Note: the PDK is modified. The flow below ran on ASAP7 with modified .lib files, in which the cells' delays, pin capacitances and power were randomly rescaled. The results are therefore not those of the original ASAP7. The other PDK files (.lef, .gds, wire RC) are unchanged.

[src/rtl/regfile_pkg.sv]
// regfile_pkg
// Shared definitions for the multi-port register file:
//   - rf_state_e : CLEAR (sequential zeroing after reset) / RUN (normal access)
//   - RF_XLEN    : default data width
//   - rf_aw()    : address width needed to index n registers (at least 1 bit)
package regfile_pkg;

  typedef enum logic {
    CLEAR = 1'b0,
    RUN   = 1'b1
  } rf_state_e;

  localparam int RF_XLEN = 32;

  // Address width for n registers; n is at least 2, so the result is at least 1
  function automatic int rf_aw(input int n);
    if (n <= 2) begin
      return 1;
    end else begin
      return $clog2(n);
    end
  endfunction

endpackage

[src/rtl/regfile_read_port.sv]
// regfile_read_port
// One read port of the register file. Forces address 0, out-of-range
// addresses and not-yet-cleared contents to zero, bypasses a same-cycle
// committing write, and optionally registers the result.
// Ports:
//   clk, rst      : clock, synchronous active-low reset (output register only)
//   i_addr        : read address
//   i_ready       : array contents valid (clear engine finished)
//   i_wr_commit   : a write commits on the coming edge
//   i_wr_addr     : address of that write
//   i_wr_data     : data of that write
//   i_mem         : storage array, entries 1..NREGS-1
//   o_data        : read result (combinational or registered per READ_LAT)
module regfile_read_port
  import regfile_pkg::*;
#(
  parameter int XLEN     = RF_XLEN,
  parameter int NREGS    = 32,
  parameter int AW       = rf_aw(NREGS),
  parameter int READ_LAT = 0
) (
  input  logic            clk,
  input  logic            rst,
  input  logic [AW-1:0]   i_addr,
  input  logic            i_ready,
  input  logic            i_wr_commit,
  input  logic [AW-1:0]   i_wr_addr,
  input  logic [XLEN-1:0] i_wr_data,
  input  logic [XLEN-1:0] i_mem [1:NREGS-1],
  output logic [XLEN-1:0] o_data
);

  localparam logic [AW:0] LAST = (AW+1)'(NREGS - 1);

  logic            w_addr_ok;
  logic [AW-1:0]   w_idx;
  logic [XLEN-1:0] w_val;
  logic [XLEN-1:0] r_data;

  assign w_addr_ok = (i_addr != {AW{1'b0}}) && ({1'b0, i_addr} <= LAST);
  // Keep the array index inside 1..NREGS-1 even when the result is forced to 0
  assign w_idx     = w_addr_ok ? i_addr : {{(AW-1){1'b0}}, 1'b1};

  // Read value in priority order: invalid address, not ready, bypass, storage
  always_comb begin
    w_val = {XLEN{1'b0}};
    if (!w_addr_ok) begin
      w_val = {XLEN{1'b0}};
    end else if (!i_ready) begin
      w_val = {XLEN{1'b0}};
    end else if (i_wr_commit && (i_wr_addr == i_addr)) begin
      w_val = i_wr_data;
    end else begin
      w_val = i_mem[w_idx];
    end
  end

  // Output register; only observed when READ_LAT is 1
  always_ff @(posedge clk) begin
    if (!rst) begin
      r_data <= {XLEN{1'b0}};
    end else begin
      r_data <= w_val;
    end
  end

  assign o_data = (READ_LAT == 1) ? r_data : w_val;

endmodule

[src/rtl/regfile_multiport.sv]
// regfile_multiport
// Multi-port register file for the ID stage, written from WB. Register 0 is
// hardwired to zero and not stored. After reset a clear engine zeroes
// registers 1..NREGS-1 one per cycle, so the array needs no parallel reset.
// Ports:
//   clk        : clock
//   rst        : synchronous active-low reset
//   regWrite   : write enable
//   writeReg   : write address
//   writeData  : write data
//   readReg    : NREAD packed read addresses, port i at [i*AW +: AW]
//   readData   : NREAD packed read results, port i at [i*XLEN +: XLEN]
//   ready      : high once the clear engine has finished
//   wrDropped  : one-cycle pulse after a write was discarded
module regfile_multiport
  import regfile_pkg::*;
#(
  parameter int XLEN     = RF_XLEN,
  parameter int NREGS    = 32,
  parameter int NREAD    = 2,
  parameter int READ_LAT = 0,
  parameter int AW       = rf_aw(NREGS)
) (
  input  logic                  clk,
  input  logic                  rst,
  input  logic                  regWrite,
  input  logic [AW-1:0]         writeReg,
  input  logic [XLEN-1:0]       writeData,
  input  logic [NREAD*AW-1:0]   readReg,
  output logic [NREAD*XLEN-1:0] readData,
  output logic                  ready,
  output logic                  wrDropped
);

  localparam logic [AW:0] LAST = (AW+1)'(NREGS - 1);

  rf_state_e       r_state;
  logic [AW-1:0]   r_clr_cnt;
  logic            r_ready;
  logic            r_wr_dropped;
  logic [XLEN-1:0] r_mem [1:NREGS-1];

  logic w_wr_nonzero;
  logic w_wr_in_range;
  logic w_commit;
  logic w_drop;

  assign w_wr_nonzero  = (writeReg != {AW{1'b0}});
  assign w_wr_in_range = ({1'b0, writeReg} <= LAST);
  assign w_commit      = regWrite && (r_state == RUN) && w_wr_nonzero && w_wr_in_range;
  // Writes to register 0 are silently ignored, never reported as dropped
  assign w_drop        = regWrite && w_wr_nonzero && ((r_state == CLEAR) || !w_wr_in_range);

  // Clear engine FSM, ready flag and dropped-write pulse
  always_ff @(posedge clk) begin
    if (!rst) begin
      r_state      <= CLEAR;
      r_clr_cnt    <= {{(AW-1){1'b0}}, 1'b1};
      r_ready      <= 1'b0;
      r_wr_dropped <= 1'b0;
    end else begin
      r_wr_dropped <= w_drop;
      case (r_state)
        CLEAR: begin
          r_clr_cnt <= r_clr_cnt + {{(AW-1){1'b0}}, 1'b1};
          // Leave CLEAR on the same edge that zeroes the last register
          if ({1'b0, r_clr_cnt} == LAST) begin
            r_state <= RUN;
            r_ready <= 1'b1;
          end else begin
            r_ready <= 1'b0;
          end
        end
        RUN: begin
          r_ready <= 1'b1;
        end
        default: begin
          r_state   <= CLEAR;
          r_clr_cnt <= {{(AW-1){1'b0}}, 1'b1};
          r_ready   <= 1'b0;
        end
      endcase
    end
  end

  // Storage array: zeroed by the clear engine, written by committed writes
  always_ff @(posedge clk) begin
    if (rst && (r_state == CLEAR)) begin
      r_mem[r_clr_cnt] <= {XLEN{1'b0}};
    end else if (rst && w_commit) begin
      r_mem[writeReg] <= writeData;
    end
  end

  for (genvar g = 0; g < NREAD; g++) begin : g_rd
    regfile_read_port #(
      .XLEN     (XLEN),
      .NREGS    (NREGS),
      .AW       (AW),
      .READ_LAT (READ_LAT)
    ) u_rd (
      .clk         (clk),
      .rst         (rst),
      .i_addr      (readReg[g*AW +: AW]),
      .i_ready     (r_ready),
      .i_wr_commit (w_commit),
      .i_wr_addr   (writeReg),
      .i_wr_data   (writeData),
      .i_mem       (r_mem),
      .o_data      (readData[g*XLEN +: XLEN])
    );
  end

  assign ready     = r_ready;
  assign wrDropped = r_wr_dropped;

endmodule

[config.mk]
export PLATFORM = asap7
export DESIGN_NAME = regfile_multiport
export DESIGN_NICKNAME = d
export VERILOG_FILES = /design/src/rtl/regfile_pkg.sv /design/src/rtl/regfile_read_port.sv /design/src/rtl/regfile_multiport.sv
export SDC_FILE = /design/constraint.sdc
export NUM_CORES = 2
export LEC_CHECK = 0
export ABC_AREA = 1
export BC_NLDM_LIB_FILES = /design/modified/asap7sc7p5t_AO_RVT_FF_nldm_211120.lib /design/modified/asap7sc7p5t_INVBUF_RVT_FF_nldm_220122.lib /design/modified/asap7sc7p5t_OA_RVT_FF_nldm_211120.lib /design/modified/asap7sc7p5t_SIMPLE_RVT_FF_nldm_211120.lib /design/modified/asap7sc7p5t_SEQ_RVT_FF_nldm_220123.lib
export BUFFER_PORTS_ARGS = -buffer_cell BUFx2_ASAP7_75t_R
export CELL_PAD_IN_SITES_DETAIL_PLACEMENT = 1
export CELL_PAD_IN_SITES_GLOBAL_PLACEMENT = 2
export CORE_AREA = 1 1 49.7 49.9
export CORNER = BC
export DETAILED_ROUTE_END_ITERATION = 10
export DIE_AREA = 0 0 50.7 50.9
export GPL_TIMING_DRIVEN = 0
export HOLD_SLACK_MARGIN = 5.0
export PLACE_DENSITY_LB_ADDON = 0.05
export RECOVER_POWER = 100
export SYNTH_ARGS = -nofsm -noshare
export SYNTH_HDL_FRONTEND = slang
export SYNTH_SLANG_ARGS = --single-unit
[constraint.sdc]
# times in ps, capacitances in fF
create_clock -name clk -period 370 [get_ports clk]
set_clock_uncertainty 20 [all_clocks]
set_input_delay 37 -clock clk [delete_from_list [all_inputs] [get_ports clk]]
set_output_delay 37 -clock clk [all_outputs]
set_load 2 [all_outputs]
[asap7_excerpts/config.mk]
# Excerpt of asap7/config.mk
# The design's config.mk overrides what is set with ?=.
export DONT_USE_CELLS          = *x1p*_ASAP7* *xp*_ASAP7*
export DONT_USE_CELLS          += SDF* ICG*
export MIN_ROUTING_LAYER       ?= M2
export MIN_CLK_ROUTING_LAYER   ?= M4
export MAX_ROUTING_LAYER       ?= M7
[asap7_excerpts/tech.lef]
# Excerpt of asap7/lef/asap7_tech_1x_201209.lef
LAYER M2
  TYPE ROUTING ;
  DIRECTION HORIZONTAL ;
  WIDTH 0.018 ;
  PITCH 0.045 0.036 ;
END M2
LAYER M3
  TYPE ROUTING ;
  DIRECTION VERTICAL ;
  PITCH 0.036 ;
  WIDTH 0.018 ;
END M3
LAYER M4
  TYPE ROUTING ;
  DIRECTION HORIZONTAL ;
  PITCH 0.048 ;
  WIDTH 0.024 ;
END M4
LAYER M5
  TYPE ROUTING ;
  DIRECTION VERTICAL ;
  PITCH 0.048 ;
  WIDTH 0.024 ;
END M5
LAYER M6
  TYPE ROUTING ;
  DIRECTION HORIZONTAL ;
  PITCH 0.064 ;
  WIDTH 0.032 ;
END M6
LAYER M7
  TYPE ROUTING ;
  DIRECTION VERTICAL ;
  PITCH 0.064 ;
  WIDTH 0.032 ;
  TYPE ROUTING ;
  DIRECTION VERTICAL ;
END M7
# Excerpt of asap7/lef/asap7sc7p5t_28_R_1x_220121a.lef
SITE asap7sc7p5t
  CLASS CORE ;
  SIZE 0.054 BY 0.270 ;
END asap7sc7p5t
[asap7_excerpts/setRC.tcl]
# Excerpt of asap7/setRC.tcl
# Resistance in kohm and capacitance in fF, per um of wire. Final timing uses extracted values instead.
set_layer_rc -layer M2 -resistance 4.62311E-02 -capacitance 1.84542E-01
set_layer_rc -layer M3 -resistance 3.63251E-02 -capacitance 1.53955E-01
set_layer_rc -layer M4 -resistance 2.03083E-02 -capacitance 1.89434E-01
set_layer_rc -layer M5 -resistance 1.93005E-02 -capacitance 1.71593E-01
set_layer_rc -layer M6 -resistance 1.18619E-02 -capacitance 1.76146E-01
set_layer_rc -layer M7 -resistance 1.25311E-02 -capacitance 1.47030E-01
set_wire_rc -signal -resistance 3.23151E-02 -capacitance 1.73323E-01
set_wire_rc -clock -resistance 5.13971E-02 -capacitance 1.44549E-01
[asap7_excerpts/modified/cells.lib]
/* Modified .lib (not the original ASAP7 values) */
/* Excerpt of the modified library that the flow read. It holds, for a selection of cell families,
   the type with the most total area after synthesis. Some cells of the worst setup path after
   layout are included. Delay tables are given for some arcs of that path, cut to the rows and
   columns near its slews and loads. The other tables are samples, cut to their first index points.
   All files have the units and conditions of the first. Other cells, attributes and tables are
   omitted. */
/* /design/modified/asap7sc7p5t_AO_RVT_FF_nldm_211120.lib (modified) */
library (asap7sc7p5t_AO_RVT_FF_nldm_211120) {
  delay_model : table_lookup;
  capacitive_load_unit (1,ff);
  leakage_power_unit : "1pW";
  time_unit : "1ps";
  voltage_unit : "1V";
  nom_voltage : 0.77;
  lu_table_template (delay_template_7x7_x1) {
    variable_1 : input_net_transition;
    variable_2 : total_output_net_capacitance;
  }
  cell (AO21x1_ASAP7_75t_R) {
    area : 0.08748;
    leakage_power () {
      value : 50.0292;
    }
    pin (Y) {
      direction : output;
      function : "(A1 * A2) + (B)";
      timing () {
        related_pin : "A2";
        timing_sense : positive_unate;
        timing_type : combinational;
        cell_fall (delay_template_7x7_x1) {
          index_1 ("40, 80");
          index_2 ("5.76, 11.52");
          values ( \
            "31.917, 44.4541", \
            "37.1206, 49.7127" \
          );
        }
      }
    }
    pin (A1) {
      direction : input;
      capacitance : 0.564207;
      rise_capacitance : 0.564207;
      fall_capacitance : 0.556553;
    }
    pin (A2) {
      direction : input;
      capacitance : 0.577097;
      rise_capacitance : 0.577097;
      fall_capacitance : 0.576941;
    }
    pin (B) {
      direction : input;
      capacitance : 0.577361;
      rise_capacitance : 0.570404;
      fall_capacitance : 0.577361;
    }
  }
}
/* /design/modified/asap7sc7p5t_INVBUF_RVT_FF_nldm_220122.lib (modified) */
library (asap7sc7p5t_INVBUF_RVT_FF_nldm_211120) {
  lu_table_template (delay_template_7x7_x1) {
    variable_1 : input_net_transition;
    variable_2 : total_output_net_capacitance;
  }
  cell (BUFx2_ASAP7_75t_R) {
    area : 0.0729;
    leakage_power () {
      value : 71.3225;
    }
    pin (Y) {
      direction : output;
      function : "A";
    }
    pin (A) {
      direction : input;
      capacitance : 0.617435;
      rise_capacitance : 0.617435;
      fall_capacitance : 0.617075;
    }
  }
  cell (BUFx3_ASAP7_75t_R) {
    area : 0.08748;
    pin (Y) {
      direction : output;
      function : "A";
      timing () {
        related_pin : "A";
        timing_sense : positive_unate;
        timing_type : combinational;
        cell_fall (delay_template_7x7_x1) {
          index_1 ("10, 20, 40");
          index_2 ("5.76, 11.52, 23.04");
          values ( \
            "10.8662, 13.746, 19.1999", \
            "12.7176, 15.605, 21.0546", \
            "15.6172, 18.5614, 24.0368" \
          );
        }
      }
    }
    pin (A) {
      direction : input;
      capacitance : 0.742059;
      rise_capacitance : 0.741902;
      fall_capacitance : 0.742059;
    }
  }
  cell (INVx1_ASAP7_75t_R) {
    area : 0.04374;
    leakage_power () {
      value : 14.3511;
    }
    pin (Y) {
      direction : output;
      function : "!A";
      timing () {
        related_pin : "A";
        timing_sense : negative_unate;
        timing_type : combinational;
        cell_fall (delay_template_7x7_x1) {
          index_1 ("5, 10, 20, 40");
          index_2 ("0.72, 1.44");
          values ( \
            "3.52017, 4.78409", \
            "4.43282, 5.95253", \
            "5.58105, 7.62015", \
            "7.01327, 9.76253" \
          );
        }
      }
    }
    pin (A) {
      direction : input;
      capacitance : 0.799948;
      rise_capacitance : 0.799903;
      fall_capacitance : 0.799948;
    }
  }
}
/* /design/modified/asap7sc7p5t_OA_RVT_FF_nldm_211120.lib (modified) */
library (asap7sc7p5t_OA_RVT_FF_nldm_211120) {
  lu_table_template (delay_template_7x7_x1) {
    variable_1 : input_net_transition;
    variable_2 : total_output_net_capacitance;
  }
  power_lut_template (power_template_7x7_x1) {
    variable_1 : input_transition_time;
    variable_2 : total_output_net_capacitance;
  }
  cell (OAI21x1_ASAP7_75t_R) {
    area : 0.11664;
    leakage_power () {
      value : 55.8605;
    }
    pin (Y) {
      direction : output;
      function : "(!A1 * !A2) + (!B)";
      timing () {
        related_pin : "A1";
        timing_sense : negative_unate;
        timing_type : combinational;
        cell_rise (delay_template_7x7_x1) {
          index_1 ("5, 10");
          index_2 ("0.72, 1.44, 2.88");
          values ( \
            "6.328, 7.91823, 10.995", \
            "7.5775, 9.14278, 12.229" \
          );
        }
      }
      internal_power () {
        related_pin : "B";
        when : "(!A1 * A2)";
        rise_power (power_template_7x7_x1) {
          index_1 ("5, 10, 20");
          index_2 ("0.72, 1.44");
          values ( \
            "0.407981, 0.41587", \
            "0.39853, 0.40329", \
            "0.398643, 0.402255" \
          );
        }
      }
    }
    pin (A1) {
      direction : input;
      capacitance : 1.5738;
      rise_capacitance : 1.5738;
      fall_capacitance : 1.55565;
    }
    pin (A2) {
      direction : input;
      capacitance : 1.37023;
      rise_capacitance : 1.36856;
      fall_capacitance : 1.37023;
    }
    pin (B) {
      direction : input;
      capacitance : 1.75119;
      rise_capacitance : 1.7504;
      fall_capacitance : 1.75119;
    }
  }
}
/* /design/modified/asap7sc7p5t_SIMPLE_RVT_FF_nldm_211120.lib (modified) */
library (asap7sc7p5t_SIMPLE_RVT_FF_nldm_250407) {
  lu_table_template (delay_template_7x7) {
    variable_1 : input_net_transition;
    variable_2 : total_output_net_capacitance;
  }
  power_lut_template (power_template_7x7) {
    variable_1 : input_transition_time;
    variable_2 : total_output_net_capacitance;
  }
  cell (AND3x1_ASAP7_75t_R) {
    area : 0.08748;
    cell_leakage_power : 28.3722;
    leakage_power () {
      value : 28.3722;
    }
    pin (Y) {
      direction : output;
      function : "(A * B * C)";
      timing () {
        related_pin : "A";
        timing_sense : positive_unate;
        timing_type : combinational;
        cell_rise (delay_template_7x7) {
          index_1 ("5, 10");
          index_2 ("0.72, 1.44, 2.88");
          values ( \
            "12.8275, 14.9123, 18.4722", \
            "13.8502, 15.9234, 19.4778" \
          );
        }
      }
    }
    pin (A) {
      direction : input;
      capacitance : 0.692521;
      rise_capacitance : 0.691567;
      fall_capacitance : 0.692521;
    }
    pin (B) {
      direction : input;
      capacitance : 0.649194;
      rise_capacitance : 0.649194;
      fall_capacitance : 0.637353;
    }
    pin (C) {
      direction : input;
      capacitance : 0.684142;
      rise_capacitance : 0.684142;
      fall_capacitance : 0.671487;
    }
  }
  cell (NAND2x1_ASAP7_75t_R) {
    area : 0.08748;
    pin (Y) {
      direction : output;
      function : "(!A) + (!B)";
      timing () {
        related_pin : "B";
        timing_sense : negative_unate;
        timing_type : combinational;
        cell_fall (delay_template_7x7) {
          index_1 ("20, 40");
          index_2 ("2.88, 5.76, 11.52");
          values ( \
            "7.46485, 10.7867, 17.0695", \
            "9.39087, 13.699, 20.4099" \
          );
        }
      }
    }
    pin (A) {
      direction : input;
      capacitance : 1.04661;
      rise_capacitance : 1.04661;
      fall_capacitance : 1.01395;
    }
    pin (B) {
      direction : input;
      capacitance : 1.04813;
      rise_capacitance : 1.04657;
      fall_capacitance : 1.04813;
    }
  }
  cell (NAND3x1_ASAP7_75t_R) {
    area : 0.16038;
    cell_leakage_power : 85.1471;
    leakage_power () {
      value : 85.1471;
    }
    pin (Y) {
      direction : output;
      function : "(!A) + (!B) + (!C)";
      internal_power () {
        related_pin : "C";
        rise_power (power_template_7x7) {
          index_1 ("5, 10");
          index_2 ("0.72, 1.44, 2.88");
          values ( \
            "0.89944, 0.901172, 0.902171", \
            "0.885151, 0.886764, 0.890694" \
          );
        }
      }
    }
    pin (A) {
      direction : input;
      capacitance : 1.37806;
      rise_capacitance : 1.37378;
      fall_capacitance : 1.37806;
    }
    pin (B) {
      direction : input;
      capacitance : 1.3405;
      rise_capacitance : 1.3405;
      fall_capacitance : 1.29697;
    }
    pin (C) {
      direction : input;
      capacitance : 1.29341;
      rise_capacitance : 1.29341;
      fall_capacitance : 1.2452;
    }
  }
  cell (NOR2x1_ASAP7_75t_R) {
    area : 0.08748;
    cell_leakage_power : 19.2666;
    leakage_power () {
      value : 19.2666;
    }
    pin (Y) {
      direction : output;
      function : "(!A * !B)";
    }
    pin (A) {
      direction : input;
      capacitance : 0.980496;
      rise_capacitance : 0.947475;
      fall_capacitance : 0.980496;
    }
    pin (B) {
      direction : input;
      capacitance : 0.993771;
      rise_capacitance : 0.993771;
      fall_capacitance : 0.992007;
    }
  }
  cell (NOR2x2_ASAP7_75t_R) {
    area : 0.1458;
    pin (Y) {
      direction : output;
      function : "(!A * !B)";
      timing () {
        related_pin : "B";
        timing_sense : negative_unate;
        timing_type : combinational;
        cell_fall (delay_template_7x7) {
          index_1 ("40, 80, 160");
          index_2 ("11.52, 23.04");
          values ( \
            "27.8619, 41.3376", \
            "36.2373, 53.0355", \
            "47.3038, 69.3953" \
          );
        }
      }
    }
    pin (A) {
      direction : input;
      capacitance : 1.89748;
      rise_capacitance : 1.8349;
      fall_capacitance : 1.89748;
    }
    pin (B) {
      direction : input;
      capacitance : 2.00392;
      rise_capacitance : 2.00392;
      fall_capacitance : 2.00012;
    }
  }
  cell (OR5x1_ASAP7_75t_R) {
    area : 0.11664;
    cell_leakage_power : 25.4108;
    leakage_power () {
      value : 25.4108;
    }
    pin (Y) {
      direction : output;
      function : "(A) + (B) + (C) + (D) + (E)";
      timing () {
        related_pin : "A";
        timing_sense : positive_unate;
        timing_type : combinational;
        cell_rise (delay_template_7x7) {
          index_1 ("5, 10, 20");
          index_2 ("0.72, 1.44, 2.88");
          values ( \
            "8.8645, 10.4483, 13.3224", \
            "9.98777, 11.5713, 14.4523", \
            "11.8459, 13.4464, 16.339" \
          );
        }
      }
    }
    pin (A) {
      direction : input;
      capacitance : 0.686481;
      rise_capacitance : 0.686481;
      fall_capacitance : 0.684178;
    }
    pin (B) {
      direction : input;
      capacitance : 0.632198;
      rise_capacitance : 0.618412;
      fall_capacitance : 0.632198;
    }
    pin (C) {
      direction : input;
      capacitance : 0.629774;
      rise_capacitance : 0.615318;
      fall_capacitance : 0.629774;
    }
    pin (D) {
      direction : input;
      capacitance : 0.630265;
      rise_capacitance : 0.614686;
      fall_capacitance : 0.630265;
    }
    pin (E) {
      direction : input;
      capacitance : 0.679595;
      rise_capacitance : 0.663024;
      fall_capacitance : 0.679595;
    }
  }
  cell (XNOR2x2_ASAP7_75t_R) {
    area : 0.16038;
    cell_leakage_power : 132.754;
    leakage_power () {
      value : 132.754;
    }
    pin (Y) {
      direction : output;
      function : "(A * B) + (!A * !B)";
      timing () {
        related_pin : "A";
        timing_sense : non_unate;
        timing_type : combinational;
        cell_rise (delay_template_7x7) {
          index_1 ("5, 10");
          index_2 ("1.44, 2.88");
          values ( \
            "13.0632, 14.4917", \
            "13.7911, 15.223" \
          );
        }
      }
    }
    pin (A) {
      direction : input;
      capacitance : 1.23375;
      rise_capacitance : 1.22645;
      fall_capacitance : 1.23375;
    }
    pin (B) {
      direction : input;
      capacitance : 1.15635;
      rise_capacitance : 1.15635;
      fall_capacitance : 1.04677;
    }
  }
}
/* /design/modified/asap7sc7p5t_SEQ_RVT_FF_nldm_220123.lib (modified) */
library (asap7sc7p5t_SEQ_RVT_FF_nldm_220123) {
  lu_table_template (delay_template_7x7) {
    variable_1 : input_net_transition;
    variable_2 : total_output_net_capacitance;
  }
  power_lut_template (passive_power_template_7x1) {
    variable_1 : input_transition_time;
  }
  cell (DFFHQNx1_ASAP7_75t_R) {
    area : 0.2916;
    leakage_power () {
      value : 81.3769;
    }
    pin (QN) {
      direction : output;
      function : "IQN";
      timing () {
        related_pin : "CLK";
        timing_sense : non_unate;
        timing_type : rising_edge;
        cell_rise (delay_template_7x7) {
          index_1 ("5, 10");
          index_2 ("0.72, 1.44");
          values ( \
            "20.2529, 22.2517", \
            "21.1967, 23.1716" \
          );
        }
      }
    }
    pin (CLK) {
      direction : input;
      capacitance : 0.490689;
      rise_capacitance : 0.486402;
      fall_capacitance : 0.490689;
      internal_power () {
        when : "(!D * !QN)";
        fall_power (passive_power_template_7x1) {
          index_1 ("5, 10, 20");
          values ( \
            "0.70074, 0.695084, 0.69005" \
          );
        }
      }
    }
    pin (D) {
      direction : input;
      capacitance : 0.584069;
      rise_capacitance : 0.584069;
      fall_capacitance : 0.582101;
    }
    ff (IQN,IQNN) {
      clocked_on : "CLK";
      next_state : "!D";
    }
  }
}
Results with the modified .lib:
; Cells and area after synthesis, for the excerpt's cell types
[synth_cells_by_type]
columns = lib_cell, n, total_area_um2
row1 = DFFHQNx1, 999, 291.308
row2 = NAND3x1, 1313, 210.579
row3 = NAND2x1, 1808, 158.164
row4 = OAI21x1, 724, 84.447
row5 = BUFx2, 822, 59.924
row6 = INVx1, 923, 40.372
row7 = AO21x1, 414, 36.217
row8 = OR5x1, 225, 26.244
row9 = NOR2x1, 223, 19.508
row10 = BUFx3, 78, 6.823
row11 = AND3x1, 28, 2.449
row12 = XNOR2x2, 7, 1.123
row13 = NOR2x2, 4, 0.583
row14 = other types (21), 1232, 147.958
row15 = all cells, 8800, 1085.700

; Cell delays on the worst setup path of the routed design
; Loads are pin plus wire capacitance. Wire resistance can move a delay away from a plain table lookup.
[layout_path_start]
path_kind = input to output
port_arrival_ps = 37.0
[layout_path_arcs]
columns = lib_cell, pins, edges, wire_delay_in_ps, input_transition_ps, fanout, load_cap_fF, arc_delay_ps
row1 = BUFx3, A->Y, rise->rise, 0.1, 0.2, 10, 24.04, 8.6
row2 = NOR2x2, B->Y, rise->fall, 30.2, 96.0, 7, 17.55, 42.0
row3 = NAND3x2, A->Y, fall->rise, 0.9, 72.6, 5, 8.57, 18.0
row4 = NAND2x1, B->Y, rise->fall, 3.2, 28.2, 2, 4.25, 9.4
row5 = BUFx3, A->Y, fall->fall, 1.5, 16.8, 10, 18.13, 15.3
row6 = BUFx2, A->Y, fall->fall, 3.4, 24.7, 10, 7.30, 16.0
row7 = BUFx2, A->Y, fall->fall, 0.8, 13.8, 10, 27.55, 20.0
row8 = AO21x1, A2->Y, fall->fall, 21.7, 79.5, 1, 6.14, 36.9
row9 = NAND3x1, A->Y, fall->rise, 2.2, 34.3, 1, 1.03, 8.2
row10 = INVx1, A->Y, rise->fall, 0.1, 10.2, 1, 1.10, 5.2
row11 = NAND2x1, A->Y, fall->rise, 0.1, 6.2, 1, 3.10, 7.6
row12 = NAND3x1, C->Y, rise->fall, 1.0, 13.4, 1, 1.13, 4.8
row13 = NAND2x1, B->Y, fall->rise, 0.1, 8.1, 1, 4.94, 9.3
row14 = INVx1, A->Y, rise->fall, 1.9, 20.5, 1, 0.67, 5.5
row15 = BUFx2, A->Y, fall->fall, 0.1, 6.3, 1, 2.15, 8.9
[layout_path_end]
t_arrival_ps = 320.1
t_required_ps = 313.0
path_slack_ps = -7.1

Results with the modified .lib:
==> run_results.csv <==
group,metric,value,unit
status,outcome,"finished with violations",
status,violations,"negative setup slack",
clock_network,tritoncts,"built",
critical_path,cp.arrival,320,ps
yosys,ys.warnings.count,1,
yosys,synth.distinct_cells,34,
routing,routed_wl,67.7,mm
routing,drc,0,
final_layout,utilization,0.490,
min_path,min_path_type,"flip-flop to flip-flop",
final_layout,antenna_cells,0,
yosys,syn-num-nets,8850,
power,peakVddDrop,9.31,mV
power,p_leak,503,nW
clock_network,clkTransAtPathRegs,8,ps
clock_network,cts_buffers,55,
floorplan,start_util,0.459,
routing,via_per_inst,10.7,
routing,via_count,105000,
placed_design,dp.cells,9356,
sta,setup_viol,12,
grt,grt_pass1_vias,80700,
routing,ant_nets,0,
yosys,synth_area,0.00109,sq mm
grt,overflow,0,
yosys,ys.flop_type,"DFFHQNx1",
clock_network,cts_root_buf,"BUFx16f",
yosys,ys_seq_elements,999,
floorplan,die_y,50.9,um
routing,first_iter_violations,2565,
floorplan,fp-row-count,180,
sta,final-hold-violation-count,0,
placed_design,place_ws,3.93,ps
critical_path,cp_max_fo,10,
final_layout,fin_cells,9777,
final_layout,drive_gt1_frac,0.187,
power,total_power,13.8,mW
placed_design,dp_hpwl,51.2,mm
sta,finalCritPeriodShare,1.02,
power,cellPowerDensity,11900,mW/mm^2
grt,grt_max_degree,28,
clock_network,cts_resized,0,
sta,rsz0062_at_grt,"no",
sta,slew_headroom,0.541,
grt,grt_usage,0.300,
placed_design,place_congestion,0.857,
clock_network,htreeDepth,2,
final_layout,nets,9332,
sta,period_needed,377,ps
placed_design,placed_area,0.00111,sq mm
clock_network,clock_latency,62,ps
critical_path,worstSetupEndpointType,"output pin",
floorplan,die-width,50.7,um
routing,firstDrtPassIters,8,
sta,slew_violations,0,
sta,fin_setup_tns,-48.2,ps
routing,wl_per_cell,6.92,um
critical_path,required,313,ps
yosys,yosysSeqAreaShare,0.268,
job,cap_violations,0,
placed_design,port_buffers,105,
sta,worst_pin_slew,147,ps
sta,hold_ws,5.08,ps
floorplan,die_area,0.00258,sq mm
sta,setup_ws,-7.15,ps
final_layout,final_cell_mix,"NAND2x1 (1813), NAND3x1 (1314), BUFx2 (1285), DFFHQNx1 (999), INVx1 (925)",
critical_path,critPathKind,"input port to output pin",
final_layout,syn_to_final_growth,6.71,%
floorplan,core,0.00236,sq mm
sta,fmax,2.65,GHz
grt,grt_pass1_wl,81.8,mm
yosys,avgSynthCellArea,0.123,sq um
critical_path,cp-start-kind,"input port",
yosys,synthCells,8800,
clock_network,cts.sink_count,999,
clock_network,clock_path_buffers,3,
yosys,postSynth.asyncResetShare,0,
final_layout,final_common_cell,"NAND2x1",
floorplan,ios,116,
final_layout,finalInstanceArea,0.00116,sq mm
cells in the mapped netlist (126+ instances only):
library cell | n | area share
AO21x1 | 414 | 0.033
BUFx2 | 822 | 0.055
DFFHQNx1 | 999 | 0.27
INVx1 | 923 | 0.037
NAND2x1 | 1808 | 0.15
NAND3x1 | 1313 | 0.19
NOR2x1 | 223 | 0.018
OA21x2 | 126 | 0.012
OAI21x1 | 724 | 0.078
OAI22x1 | 480 | 0.064
OR2x2 | 127 | 0.010
OR3x1 | 203 | 0.016
OR5x1 | 225 | 0.024
routing by layer:
metal	vias to the layer above	wire, um	track usage
M5	417	6410	0.165
M7	-	65	0.00185
M4	2986	14700	0.267
M3	13600	27000	0.512
M2	57200	18900	0.555
M1	30400	-	-
M6	16	621	0.00826
power breakdown:
group          switching (mW)  leakage [nW]  internal [mW]
combinational            3.03           403           1.36
clock                    1.74          23.2           1.30
sequential               1.16          76.4           5.17
total                    5.93           503           7.84
worst paths after layout:
path | start | end | slack, ps | cells past startpoint
min | r_mem[765] | r_mem[765] | 5 | 1
min reg2reg | r_mem[765] | r_mem[765] | 5 | 1
max | readReg[7] | readData[46] | -7 | 15
max reg2reg | r_state | r_mem[860] | 105 | 8
registers in the layout, summed over array words and instances (netlist names):
name       count
r_state        1
r_clr_cnt      5
r_mem        992
wrDropped      1
worst max-delay path: stages:
cell and delay [ps]:
BUFx3 9, NOR2x2 42, NAND3x2 18, NAND2x1 9, BUFx3 15, BUFx2 16, BUFx2 20, AO21x1 37
NAND3x1 8, INVx1 5, NAND2x1 8, NAND3x1 5, NAND2x1 9, INVx1 5, BUFx2 9
timing repair:
item	4_1_cts	5_1_grt
endpoints found under the setup margin	0	1
endpoints found under the hold margin	320	0
hold buffers	317	0
setup buffers	0	3
kinds of logic after synthesis:
| family | share of synthesized area |
|---|---|
| AO/OA/AOI/OAI | 0.206 |
| XOR/XNOR | 0.00148 |
| buffers and inverters | 0.101 |
| flip-flops | 0.268 |
| AND/OR/NAND/NOR | 0.423 |
layout make-up:
| class | instances | area, sq um |
|---|---|---|
| timing repair buffer | 425 | 31.1 |
| inverter | 926 | 40.5 |
| clock inverter | 34 | 4.20 |
| fill | 16100 | 1210 |
| sequential | 999 | 291 |
| tap | 451 | 13.2 |
| clock buffer | 67 | 26.2 |
| buffer | 920 | 68.1 |
| multi-input combinational | 5955 | 684 |
No activity file was read; power rests on OpenSTA's default activity.
